`src/rtl/zip_busarb.sv`:
```
// Two-master pipelined Wishbone arbiter: round-robin grant held until the owner drops CYC,
// outstanding-request tracking with a MAXPEND stall, and a watchdog that aborts a stuck slave.
module zip_busarb #(
  parameter int AW      = 30,
  parameter int DW      = 32,
  parameter int LGPEND  = 4,
  parameter int TIMEOUT = 1024
) (
  input  logic            i_clk,
  input  logic            i_reset,
  input  logic            i_a_cyc,
  input  logic            i_a_stb,
  input  logic            i_a_we,
  input  logic [AW-1:0]   i_a_addr,
  input  logic [DW-1:0]   i_a_data,
  input  logic [DW/8-1:0] i_a_sel,
  output logic            o_a_stall,
  output logic            o_a_ack,
  output logic            o_a_err,
  input  logic            i_b_cyc,
  input  logic            i_b_stb,
  input  logic            i_b_we,
  input  logic [AW-1:0]   i_b_addr,
  input  logic [DW-1:0]   i_b_data,
  input  logic [DW/8-1:0] i_b_sel,
  output logic            o_b_stall,
  output logic            o_b_ack,
  output logic            o_b_err,
  output logic            o_cyc,
  output logic            o_stb,
  output logic            o_we,
  output logic [AW-1:0]   o_addr,
  output logic [DW-1:0]   o_data,
  output logic [DW/8-1:0] o_sel,
  input  logic            i_stall,
  input  logic            i_ack,
  input  logic            i_err
);

  localparam logic [LGPEND-1:0] MAXPEND  = '1;
  localparam int                WDW      = (TIMEOUT > 0) ? $clog2(TIMEOUT + 1) : 1;
  localparam logic [WDW-1:0]    WD_LIMIT = WDW'(TIMEOUT);

  typedef enum logic [1:0] {
    S_IDLE  = 2'd0,
    S_OWN_A = 2'd1,
    S_OWN_B = 2'd2,
    S_ABORT = 2'd3
  } state_t;

  state_t            state_q, state_d;
  logic              last_b_q, last_b_d;
  logic [LGPEND-1:0] pend_q, pend_d;
  logic [WDW-1:0]    wdog_q, wdog_d;

  logic own_a, own_b, own_cyc, own_stb, full, ack_ok, accept;

  always_comb begin
    own_a   = (state_q == S_OWN_A);
    own_b   = (state_q == S_OWN_B);
    full    = (pend_q == MAXPEND);
    // An ACK with nothing outstanding is stray and must not reach either master
    ack_ok  = i_ack && (pend_q != '0);
    own_cyc = (own_a && i_a_cyc) || (own_b && i_b_cyc);
    own_stb = (own_a && i_a_stb) || (own_b && i_b_stb);
  end

  always_comb begin
    o_cyc  = own_cyc;
    o_stb  = own_cyc && own_stb && !full;
    o_we   = 1'b0;
    o_addr = '0;
    o_data = '0;
    o_sel  = '0;
    if (own_a) begin
      o_we   = i_a_we;
      o_addr = i_a_addr;
      o_data = i_a_data;
      o_sel  = i_a_sel;
    end else if (own_b) begin
      o_we   = i_b_we;
      o_addr = i_b_addr;
      o_data = i_b_data;
      o_sel  = i_b_sel;
    end else begin
      o_we   = 1'b0;
    end
    accept    = o_stb && !i_stall;
    o_a_stall = own_a ? (i_stall || full) : 1'b1;
    o_b_stall = own_b ? (i_stall || full) : 1'b1;
    o_a_ack   = own_a && ack_ok;
    o_b_ack   = own_b && ack_ok;
    // In ABORT the last-granted bit still names the master that was cut off
    o_a_err   = (own_a && i_err) || ((state_q == S_ABORT) && !last_b_q);
    o_b_err   = (own_b && i_err) || ((state_q == S_ABORT) && last_b_q);
  end

  always_comb begin
    state_d  = state_q;
    last_b_d = last_b_q;
    pend_d   = pend_q;
    wdog_d   = '0;
    case (state_q)
      S_IDLE: begin
        pend_d = '0;
        if (i_a_cyc && (!i_b_cyc || last_b_q)) begin
          state_d  = S_OWN_A;
          last_b_d = 1'b0;
        end else if (i_b_cyc) begin
          state_d  = S_OWN_B;
          last_b_d = 1'b1;
        end else begin
          state_d  = S_IDLE;
        end
      end
      S_OWN_A, S_OWN_B: begin
        if (!own_cyc) begin
          state_d = S_IDLE;
          pend_d  = '0;
        end else if ((TIMEOUT != 0) && (wdog_q == WD_LIMIT)) begin
          state_d = S_ABORT;
          pend_d  = '0;
        end else if (i_err) begin
          pend_d  = '0;
        end else begin
          pend_d = pend_q + LGPEND'(accept) - LGPEND'(ack_ok);
          if ((TIMEOUT != 0) && (pend_q != '0) && !i_ack) begin
            wdog_d = wdog_q + WDW'(1);
          end else begin
            wdog_d = '0;
          end
        end
      end
      S_ABORT: begin
        state_d = S_IDLE;
        pend_d  = '0;
      end
      default: begin
        state_d = S_IDLE;
        pend_d  = '0;
      end
    endcase
  end

  always_ff @(posedge i_clk or posedge i_reset) begin
    if (i_reset) begin
      state_q  <= S_IDLE;
      last_b_q <= 1'b1;
      pend_q   <= '0;
      wdog_q   <= '0;
    end else begin
      state_q  <= state_d;
      last_b_q <= last_b_d;
      pend_q   <= pend_d;
      wdog_q   <= wdog_d;
    end
  end

endmodule
```
`config.mk`:
```
export PLATFORM = asap7
export DESIGN_NAME = zip_busarb
export DESIGN_NICKNAME = d
export VERILOG_FILES = /design/src/rtl/zip_busarb.sv
export SDC_FILE = /design/constraint.sdc
export NUM_CORES = 1
export LEC_CHECK = 0
export BUFFER_PORTS_ARGS = -buffer_cell BUFx2_ASAP7_75t_R
export CORE_ASPECT_RATIO = 1.75
export CORE_MARGIN = 1.2
export CORE_UTILIZATION = 38
export CORNER = TC
export CTS_CLUSTER_SIZE = 20
export DETAILED_ROUTE_END_ITERATION = 6
export GPL_ROUTABILITY_DRIVEN = 0
export PLACE_DENSITY = 0.83
export SYNTH_ARGS = -nofsm -noshare
export SYNTH_HDL_FRONTEND = slang
export SYNTH_SLANG_ARGS = --single-unit
```
`constraint.sdc`:
```
# times in ps, capacitances in fF
create_clock -name i_clk -period 370 [get_ports i_clk]
set_clock_uncertainty 20 [all_clocks]
set_input_delay 37 -clock i_clk [delete_from_list [all_inputs] [get_ports i_clk]]
set_output_delay 37 -clock i_clk [all_outputs]
set_load 1 [all_outputs]
```
`asap7_excerpts/config.mk`:
```
# Excerpt of asap7/config.mk
# The design's config.mk overrides what is set with ?=.
export DONT_USE_CELLS          = *x1p*_ASAP7* *xp*_ASAP7*
export DONT_USE_CELLS          += SDF* ICG*
export IO_PLACER_H             ?= M4
export IO_PLACER_V             ?= M5
export PLACE_DENSITY ?= 0.60
export MIN_ROUTING_LAYER       ?= M2
export MIN_CLK_ROUTING_LAYER   ?= M4
export MAX_ROUTING_LAYER       ?= M7
```
`asap7_excerpts/tech.lef`:
```
# Excerpt of asap7/lef/asap7_tech_1x_201209.lef
LAYER M2
  TYPE ROUTING ;
  DIRECTION HORIZONTAL ;
  WIDTH 0.018 ;
  PITCH 0.045 0.036 ;
END M2
LAYER M3
  TYPE ROUTING ;
  DIRECTION VERTICAL ;
  PITCH 0.036 ;
  WIDTH 0.018 ;
END M3
LAYER M4
  TYPE ROUTING ;
  DIRECTION HORIZONTAL ;
  PITCH 0.048 ;
  WIDTH 0.024 ;
END M4
LAYER M5
  TYPE ROUTING ;
  DIRECTION VERTICAL ;
  PITCH 0.048 ;
  WIDTH 0.024 ;
END M5
LAYER M6
  TYPE ROUTING ;
  DIRECTION HORIZONTAL ;
  PITCH 0.064 ;
  WIDTH 0.032 ;
END M6
LAYER M7
  TYPE ROUTING ;
  DIRECTION VERTICAL ;
  PITCH 0.064 ;
  WIDTH 0.032 ;
  TYPE ROUTING ;
  DIRECTION VERTICAL ;
END M7
# Excerpt of asap7/lef/asap7sc7p5t_28_R_1x_220121a.lef
SITE asap7sc7p5t
  CLASS CORE ;
  SIZE 0.054 BY 0.270 ;
END asap7sc7p5t
```
`asap7_excerpts/setRC.tcl`:
```
# Excerpt of asap7/setRC.tcl
# kohm/um and fF/um, for estimates until the routed wires are extracted.
set_layer_rc -layer M2 -resistance 4.62311E-02 -capacitance 1.84542E-01
set_layer_rc -layer M3 -resistance 3.63251E-02 -capacitance 1.53955E-01
set_layer_rc -layer M4 -resistance 2.03083E-02 -capacitance 1.89434E-01
set_layer_rc -layer M5 -resistance 1.93005E-02 -capacitance 1.71593E-01
set_layer_rc -layer M6 -resistance 1.18619E-02 -capacitance 1.76146E-01
set_layer_rc -layer M7 -resistance 1.25311E-02 -capacitance 1.47030E-01
set_wire_rc -signal -resistance 3.23151E-02 -capacitance 1.73323E-01
set_wire_rc -clock -resistance 5.13971E-02 -capacitance 1.44549E-01
```
`asap7_excerpts/cells.lib`:
```
/* Excerpt of the cell library that the flow read, with its values unchanged. Cells: for some kinds
   of gate, the type with the most total area after synthesis of the first run. It also covers part
   of the worst setup path after layout of the first run. Delay tables are given for some arcs of
   that path, cut to the rows and columns near its slews and loads. Of an arc's conditions, only
   those that set its delay on the path are kept. All files have the units and conditions of the
   first. Everything else is left out. */
/* asap7/lib/NLDM/asap7sc7p5t_AO_RVT_TT_nldm_211120.lib.gz */
library (asap7sc7p5t_AO_RVT_TT_nldm_211120) {
  delay_model : table_lookup;
  capacitive_load_unit (1,ff);
  leakage_power_unit : "1pW";
  time_unit : "1ps";
  voltage_unit : "1V";
  input_threshold_pct_fall : 50;
  input_threshold_pct_rise : 50;
  nom_temperature : 25;
  nom_voltage : 0.7;
  output_threshold_pct_fall : 50;
  output_threshold_pct_rise : 50;
  slew_lower_threshold_pct_fall : 10;
  slew_lower_threshold_pct_rise : 10;
  slew_upper_threshold_pct_fall : 90;
  slew_upper_threshold_pct_rise : 90;
  operating_conditions (PVT_0P7V_25C) {
    process : 1;
    temperature : 25;
    voltage : 0.7;
  }
  lu_table_template (delay_template_7x7_x1) {
    variable_1 : input_net_transition;
    variable_2 : total_output_net_capacitance;
  }
  cell (AO22x1_ASAP7_75t_R) {
    area : 0.13122;
    leakage_power () {
      value : 109.675;
    }
    pin (Y) {
      direction : output;
      function : "(A1 * A2) + (B1 * B2)";
      max_capacitance : 46.08;
      timing () {
        related_pin : "A2";
        timing_sense : positive_unate;
        timing_type : combinational;
        when : "(A1 * !B1 * B2)";
        cell_rise (delay_template_7x7_x1) {
          index_1 ("20, 40, 80, 160");
          index_2 ("0.72, 1.44");
          values ( \
            "26.2418, 29.8596", \
            "31.8018, 35.4712", \
            "39.4461, 43.2104", \
            "49.8044, 53.8199" \
          );
        }
      }
    }
    pin (A1) {
      direction : input;
      capacitance : 0.373286;
      rise_capacitance : 0.373286;
      fall_capacitance : 0.372736;
    }
    pin (A2) {
      direction : input;
      capacitance : 0.408576;
      rise_capacitance : 0.404259;
      fall_capacitance : 0.408576;
    }
    pin (B1) {
      direction : input;
      capacitance : 0.396932;
      rise_capacitance : 0.396932;
      fall_capacitance : 0.391589;
    }
    pin (B2) {
      direction : input;
      capacitance : 0.423442;
      rise_capacitance : 0.423442;
      fall_capacitance : 0.423239;
    }
  }
}
/* asap7/lib/NLDM/asap7sc7p5t_INVBUF_RVT_TT_nldm_220122.lib.gz */
library (asap7sc7p5t_INVBUF_RVT_TT_nldm_211120) {
  lu_table_template (delay_template_7x7_x1) {
    variable_1 : input_net_transition;
    variable_2 : total_output_net_capacitance;
  }
  cell (BUFx2_ASAP7_75t_R) {
    area : 0.0729;
    leakage_power () {
      value : 136.426;
    }
    pin (Y) {
      direction : output;
      function : "A";
      max_capacitance : 92.16;
      timing () {
        related_pin : "A";
        timing_sense : positive_unate;
        timing_type : combinational;
        cell_rise (delay_template_7x7_x1) {
          index_1 ("10, 20, 40");
          index_2 ("1.44, 2.88, 5.76");
          values ( \
            "18.9382, 22.2233, 28.3809", \
            "22.2077, 25.515, 31.5351", \
            "27.6291, 31.04, 37.1229" \
          );
        }
      }
    }
    pin (A) {
      direction : input;
      capacitance : 0.534279;
      rise_capacitance : 0.534279;
      fall_capacitance : 0.53423;
    }
  }
  cell (INVx1_ASAP7_75t_R) {
    area : 0.04374;
    pin (Y) {
      direction : output;
      function : "!A";
      max_capacitance : 46.08;
      timing () {
        related_pin : "A";
        timing_sense : negative_unate;
        timing_type : combinational;
        cell_rise (delay_template_7x7_x1) {
          index_1 ("40, 80, 160");
          index_2 ("2.88, 5.76");
          values ( \
            "28.2361, 39.9619", \
            "38.7407, 54.3196", \
            "53.061, 74.7708" \
          );
        }
      }
    }
    pin (A) {
      direction : input;
      capacitance : 0.619928;
      rise_capacitance : 0.619928;
      fall_capacitance : 0.619647;
    }
  }
}
/* asap7/lib/NLDM/asap7sc7p5t_SEQ_RVT_TT_nldm_220123.lib */
library (asap7sc7p5t_SEQ_RVT_TT_nldm_220123) {
  lu_table_template (delay_template_7x7) {
    variable_1 : input_net_transition;
    variable_2 : total_output_net_capacitance;
  }
  cell (DFFASRHQNx1_ASAP7_75t_R) {
    area : 0.37908;
    leakage_power () {
      value : 288.555;
    }
    pin (QN) {
      direction : output;
      function : "IQN";
      max_capacitance : 46.08;
      timing () {
        related_pin : "CLK";
        timing_sense : non_unate;
        timing_type : rising_edge;
        cell_fall (delay_template_7x7) {
          index_1 ("20, 40, 80");
          index_2 ("2.88, 5.76");
          values ( \
            "72.3062, 85.7377", \
            "77.9739, 91.4094", \
            "86.1947, 99.6339" \
          );
        }
      }
    }
    pin (CLK) {
      direction : input;
      capacitance : 0.462899;
      rise_capacitance : 0.462899;
      fall_capacitance : 0.461096;
    }
    pin (D) {
      direction : input;
      capacitance : 0.561679;
      rise_capacitance : 0.561679;
      fall_capacitance : 0.558755;
    }
    pin (RESETN) {
      direction : input;
      capacitance : 0.73979;
      rise_capacitance : 0.73979;
      fall_capacitance : 0.737324;
    }
    pin (SETN) {
      direction : input;
      capacitance : 1.07945;
      rise_capacitance : 1.07724;
      fall_capacitance : 1.07945;
    }
    ff (IQN,IQNN) {
      clear : "!SETN";
      clocked_on : "CLK";
      next_state : "!D";
      preset : "!RESETN";
    }
  }
}
/* asap7/lib/NLDM/asap7sc7p5t_SIMPLE_RVT_TT_nldm_211120.lib.gz */
library (asap7sc7p5t_SIMPLE_RVT_TT_nldm_211120) {
  lu_table_template (delay_template_7x7_x1) {
    variable_1 : input_net_transition;
    variable_2 : total_output_net_capacitance;
  }
  cell (AND2x2_ASAP7_75t_R) {
    area : 0.08748;
    leakage_power () {
      value : 149.786;
    }
    pin (Y) {
      direction : output;
      function : "(A * B)";
      max_capacitance : 92.16;
    }
    pin (A) {
      direction : input;
      capacitance : 0.483326;
      rise_capacitance : 0.483326;
      fall_capacitance : 0.470103;
    }
    pin (B) {
      direction : input;
      capacitance : 0.526322;
      rise_capacitance : 0.526025;
      fall_capacitance : 0.526322;
    }
  }
  cell (AND2x4_ASAP7_75t_R) {
    area : 0.1458;
    pin (Y) {
      direction : output;
      function : "(A * B)";
      max_capacitance : 184.32;
      timing () {
        related_pin : "B";
        timing_sense : positive_unate;
        timing_type : combinational;
        cell_rise (delay_template_7x7_x1) {
          index_1 ("40, 80");
          index_2 ("5.76, 11.52");
          values ( \
            "31.9331, 38.3142", \
            "38.4717, 44.768" \
          );
        }
      }
    }
    pin (A) {
      direction : input;
      capacitance : 1.02282;
      rise_capacitance : 1.02282;
      fall_capacitance : 1.00014;
    }
    pin (B) {
      direction : input;
      capacitance : 0.986417;
      rise_capacitance : 0.98545;
      fall_capacitance : 0.986417;
    }
  }
  cell (NAND2x1_ASAP7_75t_R) {
    area : 0.08748;
    leakage_power () {
      value : 91.2355;
    }
    pin (Y) {
      direction : output;
      function : "(!A) + (!B)";
      max_capacitance : 46.08;
    }
    pin (A) {
      direction : input;
      capacitance : 0.990183;
      rise_capacitance : 0.990183;
      fall_capacitance : 0.953971;
    }
    pin (B) {
      direction : input;
      capacitance : 0.990331;
      rise_capacitance : 0.988843;
      fall_capacitance : 0.990331;
    }
  }
}
```
# Word-level counts from Yosys, hierarchy flattened

Cells that the tools add are included.

Add/subtract/negate cells: 3
Multiplexer cells: 26
Reductions and logical operators: 33
Equal/unequal tests: 6

Operators with widths:

| kind                  | count |
|---|---|
| $mux 32               | 2 |
| $mux 30               | 2 |
| $mux 11               | 5 |
| $mux 4                | 5 |
| $logic_and 1x1->1     | 16 |
| $add 11x1->11 const B | 1 |
| $eq 11x11->1 const B  | 1 |
| $mux 2                | 4 |
| $pmux 4 s2            | 1 |
| $logic_or 1x1->1      | 6 |
| $mux 1                | 6 |
| $pmux 2 s3            | 1 |
| $logic_not 1->1       | 5 |
| $add 4x1->4           | 1 |
| $eq 2x2->1 const B    | 2 |
| $eq 4x4->1 const B    | 1 |
| $reduce_bool 4->1     | 1 |
| $reduce_or 2->1       | 2 |
| $sub 4x1->4           | 1 |
| $ne 3x3->1 const B    | 1 |
| $eq 2x1->1 const B    | 1 |
| $logic_not 2->1       | 1 |
| $reduce_and 2->1      | 1 |
| $reduce_bool 2->1     | 1 |

Output and inout port bits: 75
Flip-flop bits (word level): 18

# Longest topological paths before layout

Gate-level depths: netlist of the first run.

Depth in word-level cells: 12
Mapped depth: 7
Mapped depth without buffers: 5

# Worst setup path before layout of the first run

OpenSTA, ideal clock, no wires.

Kind: reg-to-reg
Start: register wdog_q[0]
End: register wdog_q[10]
Arrival time: 260.3 ps
Path slack: 71.2 ps
Library setup time: 18.5 ps
Period minus slack after synthesis: 298.8 ps
Cell stages (with the launch flop): 6
Data required time: 331.5 ps
Path through: DFFASRHQNx1 > OR5x1 > OR4x1 > OR3x1 > XNOR2x1 > AND2x4

Cells in the longest elaborated chain, start to end: 6

RTL lines:

| element                | line | text |
|---|---|---|
| from (decl)            | 54   | `logic [WDW-1:0] wdog_q, wdog_d;` |
| from (signal assigned) | 155  | `wdog_q <= wdog_d;` |
| $add 11x1->11          | 128  | `wdog_d = wdog_q + WDW'(1);` |
| $mux 11                | 127  | `if ((TIMEOUT != 0) && (pend_q != '0) && !i_ack) begin` |
| $mux 11                | 123  | `end else if (i_err) begin` |
| $mux 11 *              | 120  | `end else if ((TIMEOUT != 0) && (wdog_q == WD_LIMIT)) begin` |
| $mux 11 *              | 117  | `if (!own_cyc) begin` |
| $mux 11 *              | 103  | `case (state_q)` |
| net wdog_d[10]         | 54   |  |

Mark *: on every way through the listed nets, which the timed path passes. The rest lies on a longest branch.
A chain may end at the register's enable or synchronous reset.

# Worst setup path after layout of the first run

Start: register state_q[0]
End: output port o_data[10]

Cells in the longest elaborated chain, start to end: 3

RTL lines:

| element                | line | text |
|---|---|---|
| from (decl)            | 51   | `state_t state_q, state_d;` |
| from (signal assigned) | 152  | `state_q <= state_d;` |
| $eq 2x2->1             | 60   | `own_b = (state_q == S_OWN_B);` |
| $mux 32                | 80   | `end else if (own_b) begin` |
| $mux 32 *              | 75   | `if (own_a) begin` |
| to (decl)              | 33   | `output logic [DW-1:0] o_data,` |

Every way passes the cells marked *; elsewhere a longest branch is shown, timed or not.

# Use of the excerpt's cells after synthesis of the first run

Instances and area:

| cell             | count | area of all instances (sq um) |
|---|---|---|
| AO22x1           | 67    | 8.792 |
| DFFASRHQNx1      | 18    | 6.823 |
| BUFx2            | 17    | 1.239 |
| AND2x2           | 11    | 0.962 |
| NAND2x1          | 10    | 0.875 |
| INVx1            | 10    | 0.437 |
| AND2x4           | 1     | 0.146 |
| other types (23) | 63    | 6.882 |
| all cells        | 197   | 26.157 |

# Worst setup path after layout of the first run, arc by arc

Extracted parasitics: loads include the wires, and delays are computed at the effective capacitance, not at the whole load.

Kind: reg-to-output
Launch clock arrival: 51.2 ps

Arcs:

| cell        | pins    | edges      | wire delay to the input (ps) | input transition (ps) | fanout | load (fF) | cell delay (ps) | output arrival (ps) |
|---|---|---|---|---|---|---|---|---|
| DFFASRHQNx1 | CLK->QN | rise->fall | 0.0                          | 20.0                  | 5      | 3.70      | 76.0            | 127.2 |
| INVx1       | A->Y    | fall->rise | 0.2                          | 44.6                  | 5      | 3.84      | 33.3            | 160.8 |
| AND2x4      | B->Y    | rise->rise | 0.4                          | 43.4                  | 19     | 10.68     | 37.0            | 198.1 |
| BUFx6f      | A->Y    | rise->rise | 0.2                          | 31.1                  | 51     | 27.54     | 37.4            | 235.8 |
| AO22x1      | A2->Y   | rise->rise | 7.4                          | 53.4                  | 1      | 0.77      | 34.6            | 277.8 |
| BUFx2       | A->Y    | rise->rise | 0.1                          | 13.8                  | 1      | 1.24      | 19.7            | 297.5 |

Arrival time: 297.6 ps
Data required time: 313.0 ps
Path slack: 15.4 ps

==> impl_metrics.toml, run 1 <==
[route]
vias = 3305
drtIter0Drc = 65
antenna_left = 0
wirelength_um = 1153
dr.pass1.iters = 4
wl_per_cell_um = 2.292
remaining_drc_errors = 0
via_per_inst = 6.571

[synthesis]
ys.warnings.count = 1
synth_top_cell_area_share = 0.3361
syn_avg_cell_area_um2 = 0.1328
seq_area_frac_synth = 0.2609
synth_top_area_cell = "AO22x1"
ys_seq_elements = 18
synth_cell_types = 30
syn_inst = 197
syn-cell-area_um2 = 26.16
synth_area_leaders = "AO22x1 (34%), DFFASRHQNx1 (26%), BUFx2 (4.7%)"
synth_most_common_cell = "AO22x1"
ys.flop_type = "DFFASRHQNx1"
synth_commonest_cells = "AO22x1 (67), DFFASRHQNx1 (18), BUFx2 (17)"
async_flop_share = 1.000

[placed_design]
dp_hpwl_um = 1007
port_buffers = 217
placed_cell_area_um2 = 44.10
pre_cts_slack_ps = 54.82

[die]
io_pins = 218
core_um2 = 67.07
start_util = 0.3900
rows = 40
die_w_um = 8.671
die-area_um2 = 116.0
die_height_um = 13.37

[layout]
synthToLayoutAreaGrowth_pct = 71.85
fillCellCount = 377
nets = 567
fin_area_um2 = 44.95
post-route-util = 0.6702
num_antenna_cells = 0
final_layout_size_suffix_gt1_frac = 0.5957

[power]
p_per_area_nw_per_um2 = 9554
p_clk_frac = 0.097
comb_power_share = 0.788
power.internal_w = 0.0002473
p_seq_frac = 0.115
p_sw_w = 0.0001821
p_leak_nw = 34.81
irDropWorstVdd_v = 0.002768
p_sw_frac = 0.4240

[timing]
finalSetupTns_ps = 0
clock.fmax_mhz = 2820
slew_headroom = 0.7454
rsz0062_at_grt = "false"
finalSetupViolCount = 0
hold_viol = 0
fin_ws_ps = 15.36
period_share = 0.9585
period_needed_ps = 354.6
whs_ps = 2.723
slew_viol_final = 0
worst_pin_slew_ps = 81.46

[setup_path]
worstSetupStartpointType = "flip-flop"
cp_max_fo = 51
r2r_slack_ps = 53
critPathCaptureType = "output port"
critical_path_arrival_ps = 298
critPathRequiredTime_ps = 313
crit_type = "reg2out"

[global_route]
overflow = 0
grt_max_degree = 52
first_global_vias = 3013
grt_pass1_wl_um = 1675
globalRouteTotalUtil = 0.1144

[cts]
htree_levels = 1
cts.sinks = 18
cts.clk_slew.worst_paths_ps = 20
cts_root_buf = "BUFx4"
cts_buffers = 3
insertion_delay_ps = 52
cts_buffer_depth = 2
cts_tree = "done"

[run_status]
status = "completed"

[flow_run]
max_cap_viol_count = 0

[worst_hold_path]
hp-class = "in2reg"
## through the flow
stage / total power (W) / cells
global route: 0.0004476 / 503
floorplan: 0.0002393 / 214
CTS: 0.0004250 / 502
detailed placement: 0.0003831 / 496
finish: 0.0004295 / 503
global placement: 0.0003806 / 496
## critical path, stage by stage, from the launching register on
cell	delay [ps]
DFFASRHQNx1	76
INVx1	33
AND2x4	37
BUFx6f	37
AO22x1	35
BUFx2	20
## cell type report
type                            count  area, µm²  area share
Clock buffer                        4     0.4811     0.01070
Inverter                           10     0.4520     0.01006
Multi-Input combinational cell    150      17.64      0.3925
Sequential cell                    18      6.823      0.1518
Tap cell                           80      2.333     0.05190
Tie cell                           18     0.7873     0.01752
Timing Repair Buffer              223      16.43      0.3656
## power groups by stage
stage	clock [W]	combinational [W]	sequential (W)
after floorplan	0	0.000190	0.0000492
after global placement	0	0.000331	0.0000497
after detailed placement	0	0.000333	0.0000500
after CTS	0.0000420	0.000334	0.0000489
after global routing	0.0000433	0.000354	0.0000501
final	0.0000417	0.000338	0.0000493
## routing by layer
layer  wire length (µm)  part of all wire  vias to the layer above  GRT usage
M1                    -                 -                     1201          -
M4                  180              0.16                       99    0.06425
M5                   98             0.085                        0    0.06051
M3                  526              0.46                      336     0.2213
M7                    0                 0                        -          0
M6                    0                 0                        0          0
M2                  348              0.30                     1669     0.2178
## worst paths after layout
path | from | to | cells past startpoint
max | state_q[0] | o_data[10] | 5
min | i_b_cyc | state_q[0] | 4
max reg2reg | wdog_q[0] | wdog_q[10] | 5
min reg2reg | wdog_q[7] | wdog_q[7] | 2
max in group asynchronous | i_reset | last_b_q | 4
min in group asynchronous | i_reset | wdog_q[10] | 4
## repair_timing
item	CTS	global route
endpoints found under the setup margin	0	51
setup buffers	0	1
endpoints found under the hold margin	19	0
gates resized for setup	0	3
hold buffers	2	0
## cells by family (layout without fill, tap and decap cells)
kind of cell	Yosys count	count (layout)	share of synthesized area
simple gates	55	55	0.1968
buf+inv	28	237	0.06745
flops	18	18	0.2609
compound gates	90	90	0.4420
other cells	1	18	0.001672
xor+xnor	5	5	0.03122
## flip-flops by register name (all words and copies together), names as in the netlist
name / flops
wdog_q: 11
pend_q: 4
state_q: 2
last_b_q: 1
## layout by cell type (no fill, tap or decap), types with 2 or more instances in the layout
master       instances
AOI21x1              5
OR4x1                2
AND5x1               2
XOR2x2               3
AO22x1              67
TIEHIx1             18
NAND2x1             10
OAI21x1              6
AND4x1               6
AND2x4               3
BUFx2              219
OR3x1                9
NOR2x1               3
BUFx6f               2
DFFASRHQNx1         18
OR2x2                2
OA21x2               4
AND2x2               9
AO21x1               3
INVx1                9
BUFx3                2
BUFx4                3
AND3x1               7
Note: power is estimated with default switching activity, not from simulation.
==> inputs of run 2 (changes only) <==
- CORE_ASPECT_RATIO: 1.75 -> default
==> run 2 against run 1 <==
  * Utilization fell by 0.64 points
  * Combinational power rose by 3%
  * Critical endpoint is now o_data[2]
  * Critical path depth did not move
  * Sequential power barely moved
==> impl_metrics.toml, run 2 (same netlist as run 1, synthesis figures left out) <==
[cts]
insertion_delay_ps = 44
cts_tree = "done"
cts.sinks = 18
cts_buffer_depth = 2
cts.clk_slew.worst_paths_ps = 29
cts_root_buf = "BUFx2"
cts_buffers = 3
htree_levels = 1

[power]
p_sw_w = 0.0001841
irDropWorstVdd_v = 0.002633
p_clk_frac = 0.059
power.internal_w = 0.0002365
p_per_area_nw_per_um2 = 9530
p_leak_nw = 34.63
p_sw_frac = 0.4377
comb_power_share = 0.824
p_seq_frac = 0.117

[timing]
clock.fmax_mhz = 2883
slew_viol_final = 0
period_share = 0.9375
period_needed_ps = 346.9
rsz0062_at_grt = "false"
hold_viol = 0
slew_headroom = 0.5210
finalSetupTns_ps = 0
worst_pin_slew_ps = 153.3
fin_ws_ps = 23.13
finalSetupViolCount = 0

[placed_design]
port_buffers = 217
pre_cts_slack_ps = 54.43
dp_hpwl_um = 1029

[setup_path]
cp_max_fo = 30
worstReg2RegStart = "state_q[1]"
critical_path_arrival_ps = 290
rr_worst_depth = 5
r2r_slack_ps = 44
crit_type = "reg2out"
cp_slowest_cell = "DFFASRHQNx1"
cp_cell_sequence = "INVx1 -> AND2x4 -> BUFx6f -> AO22x1 -> BUFx2"
worst-path-stages = 5
critPathBufInv = 3
path_delay_family = "buffers and inverters"
worstSetupStartpointType = "flip-flop"
rr_endpoint = "wdog_q[7]"
critPathCaptureType = "output port"
max_stage_delay_ps = 78
critPathRequiredTime_ps = 313

[layout]
layout_commonest_cell = "BUFx2"
nets = 566
reg_top3 = "wdog_q: 11 flops, pend_q: 4 flops, state_q: 2 flops"
post-route-util = 0.6638
final_cell_mix = "BUFx2 (221), AO22x1 (67), DFFASRHQNx1 (18), TIEHIx1 (18)"
num_antenna_cells = 0
final_layout_size_suffix_gt1_frac = 0.5914
top_register = "wdog_q"
synthToLayoutAreaGrowth_pct = 68.73
largest_reg_flops = 11

[global_route]
m3_usage = 0.2132
gr-usage-m2 = 0.2368
grt_pass1_wl_um = 1685
overflow = 0
grt_use_m4 = 0.06671
top_usage_layer = "M2"
first_global_vias = 3030
grt_max_degree = 31
globalRouteTotalUtil = 0.1189

[route]
wl_per_cell_um = 2.478
vias = 3278
antenna_left = 0
drtIter0Drc = 89
via_per_inst = 6.815
dr.pass1.iters = 2
wirelength_um = 1192
remaining_drc_errors = 0

[die]
io_pins = 218
start_util = 0.3934
core_um2 = 66.48
rows = 30
die_height_um = 10.70
die_w_um = 10.70
die-area_um2 = 114.4

[worst_hold_path]
hp-class = "in2async"

[flow_run]
max_cap_viol_count = 0

[run_status]
status = "completed"
-- run 2: worst register-to-register path, stage delays in order, from the launching register on --
cell	delay (ps)
DFFASRHQNx1	78
INVx1	36
OR3x1	50
AO211x2	40
NOR3x1	47
AND3x1	40
-- run 2: what timing repair did --
item,in CTS,in global routing
setup buffers,0,0
endpoints found under the hold margin,1,0
setup endpoints to repair,0,42
hold buffers,1,0
resized for setup,0,2
-- run 2: metrics by stage --
stage,total power (W),hold WS (ps),instance area (µm²),std cells
finish,0.0004206,4.159,44.13,481
global route,0.0004400,6.869,44.13,481
CTS,0.0004204,4.486,44.02,481
detailed placement,0.0003952,46.13,43.73,477
global placement,0.0003931,46.66,43.73,477
floorplan,0.0002393,19.10,26.90,214
-- run 2: how the worst max path moves through the flow --
| stage | start | end | slack [ps] |
|---|---|---|---|
| after CTS | state_q[1] | o_data[1] | 7 |
| final | state_q[1] | o_data[2] | 23 |
| after global placement | state_q[1] | wdog_q[2] | 61 |
| after floorplan | wdog_q[0] | wdog_q[10] | 71 |
| after detailed placement | state_q[1] | wdog_q[3] | 54 |
| after global routing | state_q[1] | o_data[2] | 13 |
-- run 2: layer usage --
metal / wire length (µm) / share of wire
M7: 0 / 0
M6: 0 / 0
M5: 130 / 0.11
M4: 211 / 0.18
M3: 486 / 0.41
M2: 363 / 0.30
-- run 2: final cells by class --
class	count	area [µm²]
repair buffers	222	16.48
tie cells	18	0.7873
well taps	60	1.750
fillers	345	22.35
multi-input cells	150	17.64
flip-flops and latches	18	6.823
clock buffers	3	0.2187
inverters	10	0.4374
-- run 2: power by group through the flow --
stage,combinational (W),clock (W),sequential (W)
floorplan,0.000190,0,0.0000492
global placement,0.000343,0,0.0000497
detailed placement,0.000345,0,0.0000499
CTS,0.000347,0.0000250,0.0000486
global route,0.000364,0.0000263,0.0000497
finish,0.000347,0.0000246,0.0000493
==> inputs of run 3 (changes only) <==
- CORE_MARGIN: 1.2 -> 1
- CTS_CLUSTER_SIZE: 20 -> 28
==> run 3 against run 2 <==
  * Global-route usage rose by 1.1 points
  * Via count up 2.5%
  * Routed wire length down 0.42%
  * Maximum frequency shrank 3.0%
  * Critical path depth did not move
  * Combinational power is 1% lower
  * Worst hold slack worse by 2.5 ps
  * Largest power group unchanged
  * Highest routed layer unchanged
==> impl_metrics.toml, run 3 (same netlist as run 1, synthesis figures left out) <==
[timing]
rsz0062_at_grt = "false"
finalSetupTns_ps = 0
period_needed_ps = 357.5
hold_viol = 0
clock.fmax_mhz = 2797
finalSetupViolCount = 0
worst_pin_slew_ps = 150.9
whs_ps = 1.657
period_share = 0.9662
slew_viol_final = 0
slew_headroom = 0.5286

[setup_path]
crit_type = "reg2out"
critical_path_arrival_ps = 301
worstSetupStartpointType = "flip-flop"
critPathCaptureType = "output port"
cp_slowest_cell = "DFFASRHQNx1"
critPathBufInv = 3
critPathRequiredTime_ps = 313
cp_cell_sequence = "INVx2 -> AND2x2 -> BUFx6f -> AO22x1 -> BUFx2"
max_stage_delay_ps = 84
cp_max_fo = 31
path_delay_family = "buffers and inverters"

[power]
irDropWorstVdd_v = 0.002572
p_leak_nw = 34.54
p_per_area_nw_per_um2 = 9681
total_power_w = 0.0004274

[layout]
final_layout_size_suffix_gt1_frac = 0.5948
synthToLayoutAreaGrowth_pct = 68.78
fillCellCount = 381
nets = 566
seq_area_um2 = 6.823
multiInputGateArea_um2 = 17.58
num_antenna_cells = 0
fin_area_um2 = 44.15
top_register = "wdog_q"
reg_top3 = "wdog_q: 11 flops, pend_q: 4 flops, state_q: 2 flops"
layoutNonFillerInstCount = 482
final_cell_mix = "BUFx2 (221), AO22x1 (67), DFFASRHQNx1 (18), TIEHIx1 (18)"
layout_commonest_cell = "BUFx2"
largest_reg_flops = 11

[placed_design]
dp_hpwl_um = 1019
placed_cell_area_um2 = 43.61
port_buffers = 217
placedCellCount = 477

[die]
die_height_um = 10.30
io_pins = 218
die-area_um2 = 106.0
rows = 30
start_util = 0.3909
die_w_um = 10.30
core_um2 = 66.92

[global_route]
globalRouteTotalUtil = 0.1299
first_global_vias = 3076
grt_max_degree = 32
overflow = 0
grt_pass1_wl_um = 1732

[run_status]
status = "completed"

[route]
wirelength_um = 1187
antenna_left = 0
drtIter0Drc = 66
wl_per_cell_um = 2.463
via_per_inst = 6.973
dr.pass1.iters = 3
vias = 3361
remaining_drc_errors = 0

[worst_hold_path]
hp-class = "in2async"

[cts]
cts_root_buf = "BUFx2"
cts_buffers = 3
cts.clk_slew.worst_paths_ps = 32
insertion_delay_ps = 46
cts_buffer_depth = 2
cts.sinks = 18
cts_tree = "done"
htree_levels = 1
postCtsSetupBuffers = 0

[flow_run]
max_cap_viol_count = 0
run 3: cell types whose count changed in the layout (fill, tap and decap cells not counted):
| cell | change |
|---|---|
| BUFx3 | +2 |
| BUFx6f | -2 |
| AND2x2 | +1 |
| AND2x4 | -1 |
| BUFx8 | +1 |
| INVx1 | -1 |
| INVx2 | +1 |
run 3: report_power, final:
| group | internal (W) | total [W] | switching, W |
|---|---|---|---|
| logic | 0.000182 | 0.000342 | 0.000160 |
| registers | 0.0000419 | 0.0000496 | 0.00000777 |
| clock network | 0.0000174 | 0.0000353 | 0.0000179 |
| total | 0.000241 | 0.000427 | 0.000186 |
run 3: final cells by class:
cell class / instances / share of cell area
flip-flops and latches: 18 / 0.1546
clock buffers: 4 / 0.008917
multi-input cells: 150 / 0.3983
inverters: 10 / 0.01024
well taps: 60 / 0.03963
repair buffers: 222 / 0.3705
tie cells: 18 / 0.01783
run 3: through the flow:
| stage | util | worst slack, ps |
|---|---|---|
| after floorplan | - | 71.19 |
| after global placement | 0.6516 | 62.37 |
| after detailed placement | 0.6516 | 56.70 |
| after CTS | 0.6586 | 5.389 |
| after global routing | 0.6597 | 2.313 |
| final | 0.6597 | 12.50 |
run 3: repair_timing:
action	4_1_cts	5_1_grt
setup endpoints to repair	0	38
endpoints found under the hold margin	1	0
hold buffers	1	0
gates resized for setup	0	2
run 3: final timing paths:
| path | start | cells past startpoint | to | slack (ps) |
|---|---|---|---|---|
| setup / recovery | state_q[1] | 5 | o_data[25] | 13 |
| hold / removal | i_reset | 2 | wdog_q[0] | 2 |
| setup reg to reg | wdog_q[0] | 5 | wdog_q[10] | 56 |
| hold reg to reg | wdog_q[4] | 2 | wdog_q[4] | 55 |
| max in group asynchronous | i_reset | 2 | last_b_q | 261 |
| min in group i_clk | i_b_cyc | 4 | state_q[0] | 5 |
run 3: metal layers:
layer / global-route usage / routed length (µm) / vias to the layer above
M1: - / - / 1198
M2: 0.2488 / 364 / 1689
M3: 0.2274 / 489 / 341
M4: 0.09506 / 211 / 133
M5: 0.07516 / 121 / 0
M6: 0 / 0 / 0
M7: 0 / 0 / -
